**config.mk**
```make
export PLATFORM = ihp-sg13g2
export DESIGN_NAME = proc_datapath
export DESIGN_NICKNAME = d
export VERILOG_FILES = /design/src/rtl/proc_datapath_pkg.sv /design/src/rtl/proc_regfile.sv /design/src/rtl/proc_datapath.sv
export SDC_FILE = /design/constraint.sdc
export NUM_CORES = 1
export LEC_CHECK = 0
export BUFFER_PORTS_ARGS = -buffer_cell sg13g2_buf_2
export CORE_MARGIN = 18
export CORE_UTILIZATION = 35
export CTS_CLUSTER_DIAMETER = 40
export CTS_CLUSTER_SIZE = 8
export DETAILED_ROUTE_END_ITERATION = 8
export MAX_ROUTING_LAYER = Metal4
export PLACE_DENSITY = 0.63
export SYNTH_ARGS = -nofsm -noshare
export SYNTH_HDL_FRONTEND = slang
export SYNTH_SLANG_ARGS = --single-unit
```
**constraint.sdc**
```tcl
create_clock -name clk -period 4.7 [get_ports clk]
set_clock_uncertainty 0.05 [all_clocks]
set_input_delay 0.47 -clock clk [delete_from_list [all_inputs] [get_ports clk]]
set_output_delay 0.47 -clock clk [all_outputs]
set_load 0.05 [all_outputs]
```
**src/rtl/proc_datapath_pkg.sv**
```systemverilog
// Shared widths, ALU op codes and timestep encodings for the processor datapath.
package proc_datapath_pkg;

   localparam int W    = 10;
   localparam int NREG = 8;

   typedef enum logic [2:0] {
      ALU_ADD = 3'b000,
      ALU_SUB = 3'b001,
      ALU_NOT = 3'b010,
      ALU_AND = 3'b011,
      ALU_OR  = 3'b100,
      ALU_XOR = 3'b101
   } alu_op_e;

   localparam logic [1:0] T0 = 2'd0;
   localparam logic [1:0] T1 = 2'd1;
   localparam logic [1:0] T2 = 2'd2;
   localparam logic [1:0] T3 = 2'd3;

endpackage

```
**src/rtl/proc_regfile.sv**
```systemverilog
// General register file: NREG x W, one synchronous write port, two combinational read ports.
module proc_regfile #(
   parameter int W    = 10,
   parameter int NREG = 8
) (
   input  logic         clk,
   input  logic         rst,
   input  logic         we,
   input  logic [2:0]   waddr,
   input  logic [W-1:0] wdata,
   input  logic [2:0]   raddr,
   output logic [W-1:0] rdata,
   input  logic [2:0]   dbg_sel,
   output logic [W-1:0] dbg_data
);

   logic [W-1:0] rf_q [NREG];

   always_ff @(posedge clk) begin
      if (rst) begin
         for (int i = 0; i < NREG; i++) begin
            rf_q[i] <= '0;
         end
      end else if (we && (int'(waddr) < NREG)) begin
         rf_q[waddr] <= wdata;
      end
   end

   // Indices beyond NREG read as zero so a smaller file never returns X.
   assign rdata    = (int'(raddr)   < NREG) ? rf_q[raddr]   : '0;
   assign dbg_data = (int'(dbg_sel) < NREG) ? rf_q[dbg_sel] : '0;

endmodule

```
**src/rtl/proc_datapath.sv**
```systemverilog
// Processor datapath: shared bus mux, A/G/IR registers, ALU and the timestep sequencer.
// T | meaning: T0 idle, waits for run | T1..T3 instruction steps, T3 wraps to T0 | done forces T0
module proc_datapath #(
   parameter int W    = proc_datapath_pkg::W,
   parameter int NREG = proc_datapath_pkg::NREG
) (
   input  logic         clk,
   input  logic         rst,
   input  logic         run,
   input  logic [W-1:0] DIN,
   input  logic [2:0]   Rin,
   input  logic [2:0]   Rout,
   input  logic         ENW,
   input  logic         ENR,
   input  logic         Ain,
   input  logic         Gin,
   input  logic         Gout,
   input  logic         Ext,
   input  logic         IRin,
   input  logic         done,
   input  logic [2:0]   ALUcont,
   output logic [W-1:0] INSTR,
   output logic [1:0]   T,
   output logic [W-1:0] BUS,
   output logic         bus_err,
   input  logic [2:0]   dbg_sel,
   output logic [W-1:0] dbg_data
);

   import proc_datapath_pkg::*;

   logic [W-1:0] a_q, a_d;
   logic [W-1:0] g_q, g_d;
   logic [W-1:0] ir_q, ir_d;
   logic [1:0]   t_q, t_d;
   logic         bus_err_q, bus_err_d;
   logic [W-1:0] bus;
   logic [W-1:0] rf_rdata;
   logic [W-1:0] alu_res;
   logic [1:0]   n_drivers;

   proc_regfile #(
      .W    (W),
      .NREG (NREG)
   ) u_regfile (
      .clk      (clk),
      .rst      (rst),
      .we       (ENW),
      .waddr    (Rin),
      .wdata    (bus),
      .raddr    (Rout),
      .rdata    (rf_rdata),
      .dbg_sel  (dbg_sel),
      .dbg_data (dbg_data)
   );

   always_comb begin
      bus = '0;
      if (Ext) begin
         bus = DIN;
      end else if (Gout) begin
         bus = g_q;
      end else if (ENR) begin
         bus = rf_rdata;
      end
   end

   always_comb begin
      alu_res = bus;
      case (ALUcont)
         ALU_ADD: alu_res = a_q + bus;
         ALU_SUB: alu_res = a_q - bus;
         ALU_NOT: alu_res = ~bus;
         ALU_AND: alu_res = a_q & bus;
         ALU_OR:  alu_res = a_q | bus;
         ALU_XOR: alu_res = a_q ^ bus;
         default: alu_res = bus;
      endcase
   end

   assign n_drivers = {1'b0, Ext} + {1'b0, Gout} + {1'b0, ENR};

   always_comb begin
      a_d       = Ain  ? bus     : a_q;
      g_d       = Gin  ? alu_res : g_q;
      ir_d      = IRin ? bus     : ir_q;
      bus_err_d = bus_err_q | (n_drivers >= 2'd2);
      t_d       = T0;
      if (!done) begin
         case (t_q)
            T0:      t_d = run ? T1 : T0;
            T1:      t_d = T2;
            T2:      t_d = T3;
            default: t_d = T0;
         endcase
      end
   end

   always_ff @(posedge clk) begin
      if (rst) begin
         a_q       <= '0;
         g_q       <= '0;
         ir_q      <= '0;
         t_q       <= T0;
         bus_err_q <= 1'b0;
      end else begin
         a_q       <= a_d;
         g_q       <= g_d;
         ir_q      <= ir_d;
         t_q       <= t_d;
         bus_err_q <= bus_err_d;
      end
   end

   assign BUS     = bus;
   assign INSTR   = ir_q;
   assign T       = t_q;
   assign bus_err = bus_err_q;

endmodule

```
======== Word-level counts from Yosys, hierarchy flattened ========
Memories as Yosys holds them, arrays and structs flattened.
Index checks and enable logic that the tools add are counted.
operators by class
  add/subtract/negate cells ............... 4
  multipliers ............................. 0
  divide/modulo/power cells ............... 0
  order comparisons ....................... 1
  eq/ne operators ......................... 7
  shift operators ......................... 0
  mux-type cells .......................... 14
  bitwise logic cells ..................... 5
  reduce and logical (&&, ||, !) cells .... 4
operator list
  kind                                                              number
  10-bit case mux with 6 select lines                               1
  10-bit 2-to-1 mux                                                 4
  10-bit adder                                                      1
  10-bit bitwise AND                                                1
  10-bit NOT                                                        1
  10-bit bitwise OR                                                 1
  10-bit OR reduction                                               1
  10-bit subtractor                                                 1
  10-bit bitwise XOR                                                1
  1-bit 2-to-1 mux                                                  7
  3-bit by 2-bit == test with 1-bit output (second input constant)  2
  3-bit == test (second input constant)                             2
  2-bit case mux with 3 select lines                                1
  3-bit by 1-bit == test with 1-bit output (second input constant)  1
  3-bit logical NOT                                                 1
  3-bit 2-to-1 mux                                                  1
  1-bit by 1-bit adder with 2-bit output                            1
  2-bit by 1-bit adder with 2-bit output                            1
  2-bit by 1-bit == test with 1-bit output (second input constant)  1
  2-bit == test (second input constant)                             1
  2-bit greater-or-equal comparator (second input constant)         1
  2-bit logical NOT                                                 1
  2-bit OR reduction                                                1
  1-bit bitwise OR                                                  1
word-level totals
  register bits ........................... 33
  bits in latches ......................... 0
  bits in writable memories ............... 80
  memory bits (read-only) ................. 0
  bits of input ports ..................... 33
  output and inout port bits .............. 33
  logic and storage cells ................. 41
  memories ................................ 1
memories
  name            words  width  read ports  clocked after memory_dff  write ports  RTL line            RTL
  u_regfile.rf_q  8      10     2           0                         8            proc_regfile.sv:17  logic [W-1:0] rf_q [NREG];

======== Depth between registers and ports, before layout ========
Gate-level depths: netlist (run 1).
An unclocked memory read counts as a cell.
  depth in word-level cells ............... 6
  depth in mapped cells ................... 18
  gate-level depth less buffers ........... 13

======== Hierarchy ========
A second synthesis (run 1) with hierarchy kept.
unflattened totals
  cell total of the unflattened synthesis .. 737
  area, all modules ....................... 13654.7 sq um
by module, submodules not included
  module         instances  cells an instance  area an instance (sq um)
  proc_regfile   1          353                8547.6
  proc_datapath  1          384                5107.1

======== Worst setup path after synthesis (run 1) ========
No wires, ideal clock.
  path kind ............................... input -> register
  start ................................... input port Rout[2]
  end ..................................... register g_q[8]
  data arrival time ....................... 2.465 ns
  path slack .............................. 2.066 ns
  cell stages on the path ................. 15
  buffers on the path ..................... 4
  path through ............................ buf_8 buf_16 buf_16 mux4_1 mux2_1 a221oi_1 inv_1 xnor2_1 or2_1 buf_1 and3_1 a21o_1 nor4_1 nor4_2 a21o_1
on the way
  longest elaborated chain between the ends .. 6
RTL lines
  element                                            RTL line                                  RTL
  start: declaration                                 proc_datapath.sv:12                       input logic [2:0] Rout,
  memory read 8 x 10 bit *                           n/a
  10-bit 2-to-1 mux *                                proc_datapath.sv:63                       end else if (ENR) begin
  10-bit 2-to-1 mux *                                proc_datapath.sv:61                       end else if (Gout) begin
  10-bit 2-to-1 mux *                                proc_datapath.sv:59                       if (Ext) begin
  named net BUS[4]                                   proc_datapath.sv:24                       output logic [W-1:0] BUS,
  10-bit subtractor or 10-bit adder (tied branches)  proc_datapath.sv:72, proc_datapath.sv:71
  10-bit case mux with 6 select lines *              proc_datapath.sv:70                       case (ALUcont)
  end signal: assignment                             proc_datapath.sv:108                      g_q <= g_d;
  end: declaration                                   proc_datapath.sv:33                       logic [W-1:0] g_q, g_d;
Mark *: on every way through the listed nets, which the timed path passes. The rest lies on a longest branch.
A chain may end at the register's enable or synchronous reset.

======== Worst setup path after layout (run 1) ========
  start ................................... input port Rout[2]
  end ..................................... register g_q[8]
on the way
  longest elaborated chain between the ends .. 6
RTL lines
  element                                          RTL line             RTL
  memory read 8 x 10 bit *                         n/a
  10-bit 2-to-1 mux *                              proc_datapath.sv:63
  10-bit 2-to-1 mux *                              proc_datapath.sv:61
  10-bit 2-to-1 mux *                              proc_datapath.sv:59
  10-bit subtractor, or another cell as far along  proc_datapath.sv:72  ALU_SUB: alu_res = a_q - bus;
  10-bit case mux with 6 select lines *            proc_datapath.sv:70
Every way passes the cells marked *; elsewhere a longest branch is shown, timed or not.

==> results of run 1 <==
==> how the worst max path moves through the flow <==
stage                 start  endpoint  cells past startpoint
floorplan           Rout[2]    g_q[8]                     15
global placement        ENR    g_q[8]                     16
detailed placement  Rout[2]    g_q[8]                     16
CTS                 Rout[2]    g_q[8]                     16
global route        Rout[2]    g_q[8]                     17
finish              Rout[2]    g_q[8]                     17
==> cell usage after synthesis (3+ instances only) <==
cell type / instances
nand2_1: 115
dfrbpq_1: 113
o21ai_1: 108
buf_1: 68
a21oi_1: 57
nor2_1: 49
nand3_1: 46
mux2_1: 43
mux4_1: 37
nor2b_1: 25
inv_1: 23
xnor2_1: 18
a221oi_1: 14
nor3_1: 13
a21o_1: 12
buf_2: 11
a22oi_1: 8
and2_1: 6
nor4_1: 6
and3_1: 4
nand2b_1: 4
or2_1: 4
or4_1: 4
a21oi_2: 3
inv_2: 3
or3_1: 3
xor2_1: 3
==> state kept, by name (all words and copies together) (netlist names) <==
signal / cells
INSTR: 10
T: 2
a_q: 10
bus_err: 1
g_q: 10
u_regfile.rf_q: 80
==> layout make-up <==
class	instances	share of cell area
sequential	113	0.343
clock inverter	15	0.00506
clock buffer	49	0.0933
inverter	27	0.00979
timing repair buffer	146	0.0730
tie	113	0.0508
multi-input combinational	588	0.425
==> metrics by stage <==
stage | setup WS (ns) | hold slack (ns) | cells | power (mW) | area [µm²]
2_1_floorplan | 2.07 | 0.226 | 925 | 1.61 | 14100
3_3_place_gp | 1.15 | 0.228 | 987 | 1.69 | 14500
3_5_place_dp | 1.09 | 0.232 | 987 | 1.69 | 14500
4_1_cts | 1.46 | 0.150 | 1051 | 3.11 | 16100
5_1_grt | 1.19 | 0.127 | 1051 | 3.20 | 16100
6_report | 1.41 | 0.175 | 1051 | 3.10 | 16100
==> logic make-up after synthesis <==
logic type | Yosys count
other | 1
AND/OR/NAND/NOR | 285
flip-flops | 113
buffers and inverters | 111
multiplexers | 80
AO/OA/AOI/OAI | 202
XOR/XNOR | 21
==> worst register-to-register path: cells and delay by family, from the launching register on <==
family / cells / stage delay, ns
simple gates: 6 / 1.09
compound gates: 5 / 0.92
buf+inv: 2 / 0.30
flops: 1 / 0.21
mux: 1 / 0.11
==> where the power goes <==
group | switching (mW) | internal [mW]
clock | 0.402 | 1.02
combinational | 0.195 | 0.128
sequential | 0.0179 | 1.34
total | 0.615 | 2.49
==> per-layer routing <==
metal / GRT usage / vias up
Metal5: - / -
Metal1: - / 3347
Metal2: 0.182 / 2967
Metal3: 0.127 / 151
Metal4: 0.000569 / 0
==> cells in the final DEF, fill, tap and decap left out, drive strengths merged <==
cell	count
buf	195
nand2	115
dfrbpq	113
tiehi	113
o21ai	108
a21oi	60
nor2	50
nand3	46
mux2	43
inv	42
mux4	37
nor2b	25
xnor2	18
a221oi	14
nor3	13
a21o	12
a22oi	8
nor4	7
and2	6
or2	4
or4	4
nand2b	4
and3	4
or3	3
xor2	3
nand4	2
and4	1
nand3b	1
==> results by group, run 1 <==
CTS
  – Cts hold-fix bufs: 0
  – TritonCTS clock tree: built
  – Root Driver: buf_8
  – Clk slew on worst S/H paths: 0.02 ns
  – Total CTS buffers: just under 50
  – Worst skew pair latency: between 0.3 and 0.4 ns
  – Resize count post-CTS: 0
  – Setup Fix Bufs, Post-CTS: 0
  – Number of clock sinks: 113
  – Clock Path Buffers: 3
  – Clock H-tree levels: 5

Drt
  – Metal4 routed WL: 929 µm
  – WL Metal2: 15.5 mm
  – # DRC: 0
  – Vias: 6465
  – Highest metal used: Metal4
  – Drt pass-1 iters: 5
  – Via-to-Cell Ratio: 6.15
  – Metal3 wire length: 14.0 mm
  – DR iter-0 viols: about 360
  – Antenna Violating Nets Remaining: 0
  – Routed WL per cell: 29.0 µm
  – Final wirelength: 30.5 mm

Worst hold path
  – Worst Hold Path EP: T[1]
  – Hold crit path type: input port to flip-flop
  – Min-Delay Startpoint: done
  – WHS Path Cells: 2

Yosys
  – Synthesized cell area: 13300 µm²
  – XOR/XNOR Fraction of Synth Area: 0.0229
  – Avg Synthesized Cell Area: 16.3 µm²
  – Synth unique cells: 37
  – Cells after synthesis: 813
  – Mux contribution to synthesized area: 0.165
  – Compound-Gate Fraction of Synth Area: 0.149
  – Sequential share of the synthesized area: 0.417
  – Top FF cell, synth: dfrbpq_1
  – Yosys reg bits: between 100 and 150
  – Main combinational cell family by area after synthesis: simple AND/OR/NAND/NOR gates
  – Simple logic cell fraction of the synthesized area: 0.179
  – Synth area leader: dfrbpq_1
  – Main area contributors after synthesis: dfrbpq_1 (42%), mux4_1 (11%), o21ai_1 (7.4%)
  – Ys Warns: 1
  – Synth top area share: 0.417

Timing
  – Final period util: 0.699
  – Final Hold Viols: 0
  – Max-fanout violation count: 1
  – RSZ-0062 raised after global routing: false
  – Max transition margin: 0.695
  – Finish-stage setup viols: 0
  – Minimum clock period: around 3.3 ns
  – Fin. max-slew vios: 0
  – Setup TNS: 0 ns
  – Fmax: about 0.30 GHz
  – Slew @ Worst Pin: 0.765 ns

Finish
  – Share of layout cells above drive strength 1: 0.117
  – Fillers: ~2300
  – Sequential cell area: 5540 µm²
  – Final core utilization: 0.430
  – Diode count: 0
  – Area grow syn2layout: 21.4%
  – Layout Nets: between 1000 and 1500
  – Multi-input gate area: 6850 µm²

Run
  – Max cap viols: 0

GRT
  – Vias in the first global route: 6704
  – Grt ovf: 0
  – Largest net degree at the start of global routing: 17
  – Initial antenna violation count: 0
  – First-pass GRT wire length: 46.7 mm
  – GRT Total Usage: 0.105

Placement
  – Final HPWL from detailed placement: 23.7 mm
  – Number of port buffers: between 60 and 70
  – GP Congestion: 0.618

Setup path
  – Endpoint type of the worst setup path: flip-flop
  – Worst-path cell chain: buf_2 > buf_1 > buf_1 > buf_1 > mux4_1 > mux2_1 > a21oi_1 > inv_2 > a21oi_2 > a21oi_1 > xnor2_1 > a22oi_1 > nand3_1 > a22oi_1 > a22oi_1 > nor4_2 > a21o_1
  – WP buf/inv: 5
  – CP max stage cell: buf_1
  – FF-to-FF End: g_q[8]
  – CP Class: input port to flip-flop
  – CP top delay family: buffers and inverters
  – FF-to-FF path depth: 14
  – RR Startpoint: u_regfile.rf_q[4][1]
  – Crit-path max FO: 7
  – Setup slack, reg-to-reg: ~1.9 ns
  – Worst Path Arrival: 3.48 ns
  – Crit-path max cell delay: 0.34 ns
  – Data required, critical path: 4.90 ns
  – Crit path launch type: input port

Floorplan
  – Area of the core: 37500 µm²
  – Die Wd: around 230 µm
  – Initial Util: 0.355
  – Tap cells: 0
  – Die footprint: around 53000 µm²
  – Ports: 66
  – Cell row count: 51
  – DIE HEIGHT: between 200 and 250 µm

Run status
  – Failing checks: fanout limit
  – Run status: finished, violations left

Power
  – Maximum VDD drop: 5080 µV
  – PwrDens: slightly below 200 nW/µm²
  – Pleak: 1410 nW
No activity file was read; power rests on OpenSTA's default activity.
==> inputs of run 2 (changes only) <==
Settings changed: PLACE_DENSITY 0.63 to 0.65.
Clock period 4.7 ns to 2.9 ns, I/O delays scaled along.
==> results by group, run 2 (synthesis gave the netlist of run 1 again) <==
Run status
  – Run status: finished, violations left (unchanged)
  – Failing checks: fanout limit (unchanged)

Setup path
  – Crit-path max FO: 8 (was 7)
  – Crit-path max cell delay: 0.26 ns (was 0.34 ns)
  – Crit path launch type: input port (unchanged)
  – Worst-path cell chain: buf_2 > buf_2 > mux4_1 > or4_1 > and2_1 > nand2_1 > nor3_1 > a221oi_1 > or4_1 > nand3_1 > a21o_1 > nor4_1 > nor4_2 > a21o_1 (was buf_2 > buf_1 > buf_1 > buf_1 > mux4_1 > mux2_1 > a21oi_1 > inv_2 > a21oi_2 > a21oi_1 > xnor2_1 > a22oi_1 > nand3_1 > a22oi_1 > a22oi_1 > nor4_2 > a21o_1)
  – Worst Path Arrival: 2.73 ns (was 3.48 ns)
  – Data required, critical path: 3.11 ns (was 4.90 ns)
  – Setup slack, reg-to-reg: 0.43 ns (was 1.90 ns)
  – CP max stage cell: mux4_1 (was buf_1)
  – Endpoint type of the worst setup path: flip-flop (unchanged)
  – CP Class: input port to flip-flop (unchanged)

Drt
  – Metal3 wire length: 14.1 mm (was 14.0 mm)
  – Highest metal used: Metal4 (unchanged)
  – Metal4 routed WL: 1.14 mm (was 929 µm)
  – WL Metal2: 15.0 mm (was 15.5 mm)
  – Antenna Violating Nets Remaining: 0 (unchanged)
  – Via-to-Cell Ratio: 6.08 (was 6.15)
  – # DRC: 0 (unchanged)
  – DR iter-0 viols: 319 (was 358)
  – Drt pass-1 iters: 4 (was 5)
  – Vias: 6490 (was 6465)
  – Routed WL per cell: 28.3 µm (was 29.0 µm)
  – Final wirelength: 30.2 mm (was 30.5 mm)

CTS
  – Root Driver: buf_8 (unchanged)
  – Setup Fix Bufs, Post-CTS: 0 (unchanged)
  – Worst skew pair latency: 0.37 ns (about the same)
  – Clock H-tree levels: 5 (unchanged)
  – Total CTS buffers: 49 (unchanged)
  – TritonCTS clock tree: built (unchanged)
  – Clk slew on worst S/H paths: 0.03 ns (was 0.02 ns)
  – Number of clock sinks: 113 (unchanged)
  – Resize count post-CTS: 0 (unchanged)
  – Cts hold-fix bufs: 1 (was 0)
  – Clock Path Buffers: 3 (unchanged)

Floorplan
  – Area of the core: 37500 µm² (unchanged)
  – Die Wd: 231 µm (unchanged)
  – Initial Util: 0.355 (unchanged)
  – Cell row count: 51 (unchanged)
  – Ports: 66 (unchanged)
  – Tap cells: 0 (unchanged)
  – Die footprint: 53300 µm² (unchanged)
  – DIE HEIGHT: 231 µm (unchanged)

Placement
  – Dpl cell area: 14700 µm² (was 14500 µm²)
  – Final HPWL from detailed placement: 23.2 mm (was 23.7 mm)
  – Number of port buffers: 65 (unchanged)
  – Place WS: 0.0335 ns (was 1.09 ns)
  – GP Congestion: 0.643 (was 0.618)

Timing
  – Fmax: between 0.3 and 0.4 GHz
  – Minimum clock period: 2.52 ns
  – Finish-stage setup viols: 0 (unchanged)
  – Final Hold Viols: 0 (unchanged)
  – Max transition margin: 0.730 (was 0.695)
  – Final setup margin: 0.381 ns (was 1.41 ns)
  – Final hold slack: 0.0496 ns (was 0.175 ns)
  – Setup TNS: 0 ns (unchanged)
  – Slew @ Worst Pin: 0.677 ns (was 0.765 ns)
  – RSZ-0062 raised after global routing: false (unchanged)
  – Max-fanout violation count: 1 (unchanged)
  – Final period util: 0.869
  – Fin. max-slew vios: 0 (unchanged)

Finish
  – Diode count: 0 (unchanged)
  – Share of layout cells above drive strength 1: 0.119 (was 0.117)
  – Most common cell after layout, fill and taps aside: nand2_1 (unchanged)
  – Commonest non-fill, non-tap cells in the layout: nand2_1 (115), dfrbpq_1 (113), tiehi (113) (unchanged)
  – Layout Nets: 1087 (was 1071)
  – Largest Register: u_regfile.rf_q (unchanged)
  – Largest register FFs: 80 (unchanged)
  – Area grow syn2layout: 22.4% (was 21.4%)
  – Design area: 16300 µm² (was 16100 µm²)

Run
  – Max cap viols: 0 (unchanged)

GRT
  – First-pass GRT wire length: 46.5 mm (was 46.7 mm)
  – GRT Total Usage: 0.104 (was 0.105)
  – Initial antenna violation count: 0 (unchanged)
  – Grt ovf: 0 (unchanged)
  – Vias in the first global route: 6649 (was 6704)
  – Largest net degree at the start of global routing: 17 (unchanged)

Power
  – Pleak: 1420 nW (was 1410 nW)
  – Pwr Total: 5.04 mW (was 3.10 mW)
  – Maximum VDD drop: 5400 µV (was 5080 µV)
  – PwrDens: 310 nW/µm² (was 192 nW/µm²)

Worst hold path
  – Hold crit path type: input port to flip-flop (unchanged)
## run 2: per-stage QoR
stage | utilization | instances
after floorplan | - | 925
after global placement | 0.391 | 1002
after detailed placement | 0.391 | 1002
after CTS | 0.434 | 1067
after global routing | 0.434 | 1067
final | 0.434 | 1067
## run 2: final timing paths
check | startpoint | endpoint | cells after the start
max | Rout[2] | g_q[8] | 14
min | run | T[0] | 3
max reg2reg | u_regfile.rf_q[4][2] | g_q[8] | 12
min reg2reg | T[0] | T[0] | 1
## run 2: layout make-up
cell class,instances,area (µm²)
clock buffer,49,1500
clock inverter,15,81.6
fill,2253,21200
inverter,27,158
multi-input combinational,588,6850
sequential,113,5540
tie,113,820
timing repair buffer,162,1320
## run 2: report_power, final
group | switching (mW) | internal [mW]
clock | 0.655 | 1.65
combinational | 0.316 | 0.212
sequential | 0.0286 | 2.18
total | 1.00 | 4.04
## run 2: critical path, delay by kind of cell
| kind | cells | cell delay, ns |
|---|---|---|
| buf+inv | 2 | 0.33 |
| compound gates | 3 | 0.59 |
| mux | 1 | 0.26 |
| simple gates | 8 | 1.27 |
## run 2: per-layer routing
layer / global-route usage / up-vias
Metal2: 0.180 / 2954
Metal5: - / -
Metal4: 0.000732 / 0
Metal3: 0.126 / 153
Metal1: - / 3383
==> inputs of run 3 (changes only) <==
Settings changed: PLACE_DENSITY 0.65 to 0.58.
Clock period 2.9 ns to 2.3 ns, I/O delays scaled along.
==> results by group, run 3 (synthesis gave the netlist of run 1 again) <==
Finish
  – Area grow syn2layout: 28.8% (was 22.4%)
  – Largest Register: u_regfile.rf_q (unchanged)
  – Sequential cell area: 5550 µm² (was 5540 µm²)
  – Diode count: 0 (unchanged)
  – Multi-input gate area: 6930 µm² (was 6850 µm²)
  – Design area: 17100 µm² (was 16300 µm²)
  – Share of layout cells above drive strength 1: 0.149 (was 0.119)
  – Layout Nets: 1168 (was 1087)
  – Commonest non-fill, non-tap cells in the layout: buf_1 (152), tiehi (113), nand2_1 (113) (was nand2_1 (115), dfrbpq_1 (113), tiehi (113))
  – Most common cell after layout, fill and taps aside: buf_1 (was nand2_1)
  – Fillers: 2274 (was 2253)
  – Largest register FFs: 80 (unchanged)

Drt
  – # DRC: 0 (unchanged)
  – Vias: 6766 (was 6490)
  – Final wirelength: 31.3 mm (was 30.2 mm)
  – Metal3 wire length: 14.8 mm (was 14.1 mm)
  – Routed WL per cell: 27.3 µm (was 28.3 µm)
  – Via-to-Cell Ratio: 5.89 (was 6.08)
  – WL Metal2: 15.9 mm (was 15.0 mm)
  – Antenna Violating Nets Remaining: 0 (unchanged)
  – Metal4 routed WL: 650 µm (was 1.14 mm)
  – DR iter-0 viols: 291 (was 319)
  – Drt pass-1 iters: 4 (unchanged)

Setup path
  – Crit-path max cell delay: 0.24 ns (was 0.26 ns)
  – Worst Path Arrival: 2.39 ns (was 2.73 ns)
  – CP max stage cell: o21ai_1 (was mux4_1)
  – Data required, critical path: 2.50 ns (was 3.11 ns)
  – CP Class: flip-flop to flip-flop (was input port to flip-flop)
  – Crit-path max FO: 5 (was 8)
  – WP buf/inv: 3 (was 2)
  – Endpoint type of the worst setup path: flip-flop (unchanged)
  – CP top delay family: compound AO/OA/AOI/OAI gates (was simple AND/OR/NAND/NOR gates)
  – Worst-path cell chain: mux2_1 > o21ai_1 > o21ai_1 > buf_1 > a22oi_1 > a21o_1 > a221oi_1 > buf_2 > or4_1 > nand3_1 > buf_4 > a21o_2 > nor4_2 > nor4_2 > a21o_1 (was buf_2 > buf_2 > mux4_1 > or4_1 > and2_1 > nand2_1 > nor3_1 > a221oi_1 > or4_1 > nand3_1 > a21o_1 > nor4_1 > nor4_2 > a21o_1)
  – Crit path launch type: flip-flop (was input port)

Placement
  – Dpl cell area: 15300 µm² (was 14700 µm²)
  – Place WS: -0.218 ns (was 0.0335 ns)
  – Final HPWL from detailed placement: 24.0 mm (was 23.2 mm)
  – GP Congestion: 0.634 (was 0.643)
  – Number of port buffers: 65 (unchanged)

Power
  – Pleak: 1370 nW (was 1420 nW)
  – PwrDens: 377 nW/µm² (was 310 nW/µm²)
  – Maximum VDD drop: 5670 µV (was 5400 µV)
  – Pwr Total: 6.46 mW (was 5.04 mW)

GRT
  – Metal4 GRT Util: 0.000406 (was 0.000732)
  – First-pass GRT wire length: 47.5 mm (was 46.5 mm)
  – Busiest grt layer: Metal2 (unchanged)
  – Largest net degree at the start of global routing: 17 (unchanged)
  – Vias in the first global route: 6948 (was 6649)
  – Initial antenna violation count: 0 (unchanged)
  – GRT Total Usage: 0.107 (was 0.104)
  – GR Util Metal3: 0.135 (was 0.126)
  – Grt ovf: 0 (unchanged)
  – Metal2 Use GR: 0.179 (was 0.180)

Floorplan
  – Initial Util: 0.355 (unchanged)
  – Cell row count: 51 (unchanged)
  – Die footprint: 53300 µm² (unchanged)
  – Ports: 66 (unchanged)
  – Area of the core: 37500 µm² (unchanged)
  – Tap cells: 0 (unchanged)
  – DIE HEIGHT: 231 µm (unchanged)
  – Die Wd: 231 µm (unchanged)

CTS
  – Root Driver: buf_8 (unchanged)
  – Number of clock sinks: 113 (unchanged)
  – Total CTS buffers: 49 (unchanged)
  – Clk slew on worst S/H paths: 0.03 ns (about the same)
  – TritonCTS clock tree: built (unchanged)
  – Clock H-tree levels: 5 (unchanged)
  – Clock Path Buffers: 3 (unchanged)
  – Worst skew pair latency: 0.37 ns (about the same)

Timing
  – Final hold slack: 0.0299 ns (was 0.0496 ns)
  – Fin. max-slew vios: 0 (unchanged)
  – Final period util: 0.952
  – Finish-stage setup viols: 0 (unchanged)
  – RSZ-0062 raised after global routing: true (was false)
  – Max transition margin: 0.764 (was 0.730)
  – Slew @ Worst Pin: 0.592 ns (was 0.677 ns)
  – Fmax: 0.456 GHz
  – Final setup margin: 0.109 ns (was 0.381 ns)
  – Minimum clock period: 2.19 ns
  – Max-fanout violation count: 1 (unchanged)
  – Final Hold Viols: 0 (unchanged)

Worst hold path
  – Hold crit path type: input port to flip-flop (unchanged)

Run
  – Max cap viols: 0 (unchanged)

Run status
  – Run status: finished, violations left (unchanged)
  – Failing checks: fanout limit (unchanged)
## run 3: changes by cell type in the layout (fill, tap and decap cells not counted), moves of 3 or more
cell and change:
dfrbpq_2 +6, a21oi_1 -5, nor4_1 -3, buf_2 +13, nor4_2 +3, inv_1 -3, buf_8 +5, a21oi_2 +5
dfrbpq_1 -6, buf_1 +60
## run 3: through the flow
| stage | util | instances | setup TNS [ns] |
|---|---|---|---|
| after global routing | 0.457 | 1148 | -0.0799 |
| after CTS | 0.451 | 1134 | 0 |
| after floorplan | - | 925 | -0.0215 |
| final | 0.457 | 1148 | 0 |
| after global placement | 0.408 | 1067 | -0.612 |
| after detailed placement | 0.408 | 1067 | -0.836 |
## run 3: where the power goes
| group | internal [mW] | switching (mW) |
|---|---|---|
| Sequential | 2.75 | 0.0372 |
| Clock | 2.08 | 0.847 |
| Combinational | 0.324 | 0.421 |
## run 3: final cells by class
class	instances	area share
Timing Repair Buffer	243	0.121
Clock inverter	15	0.00477
Sequential cell	113	0.324
Clock buffer	49	0.0879
Tie cell	113	0.0479
Inverter	27	0.00975
Multi-Input combinational cell	588	0.405
## run 3: routing by layer
metal   share of wire  vias up
Metal1              -     3542
Metal2           0.51     3130
Metal3           0.47       94
Metal4          0.021        0
Metal5              0        -
## run 3: final timing paths
path,startpoint,to,slack [ns],cells after the start
setup / recovery,u_regfile.rf_q[0][1],g_q[8],0.11,15
setup reg to reg,u_regfile.rf_q[0][1],g_q[8],0.11,15
hold / removal,Ain,a_q[8],0.03,3
hold reg to reg,T[0],T[0],0.24,1
## run 3: worst register-to-register path: cells and delay by family (launching register included)
kind / cells / stage delay (ns)
AOI/OAI and AO/OA: 7 / 0.92
and+or+nand+nor: 4 / 0.46
muxes: 1 / 0.11
DFF: 1 / 0.19
buffers and inverters: 3 / 0.35
## run 3: what timing repair did
item,CTS,global route
endpoints found under the hold margin,2,0
pin swaps,1,18
hold buffers,2,0
resized for setup,0,25
setup endpoints to repair,1,5
setup buffers,1,15
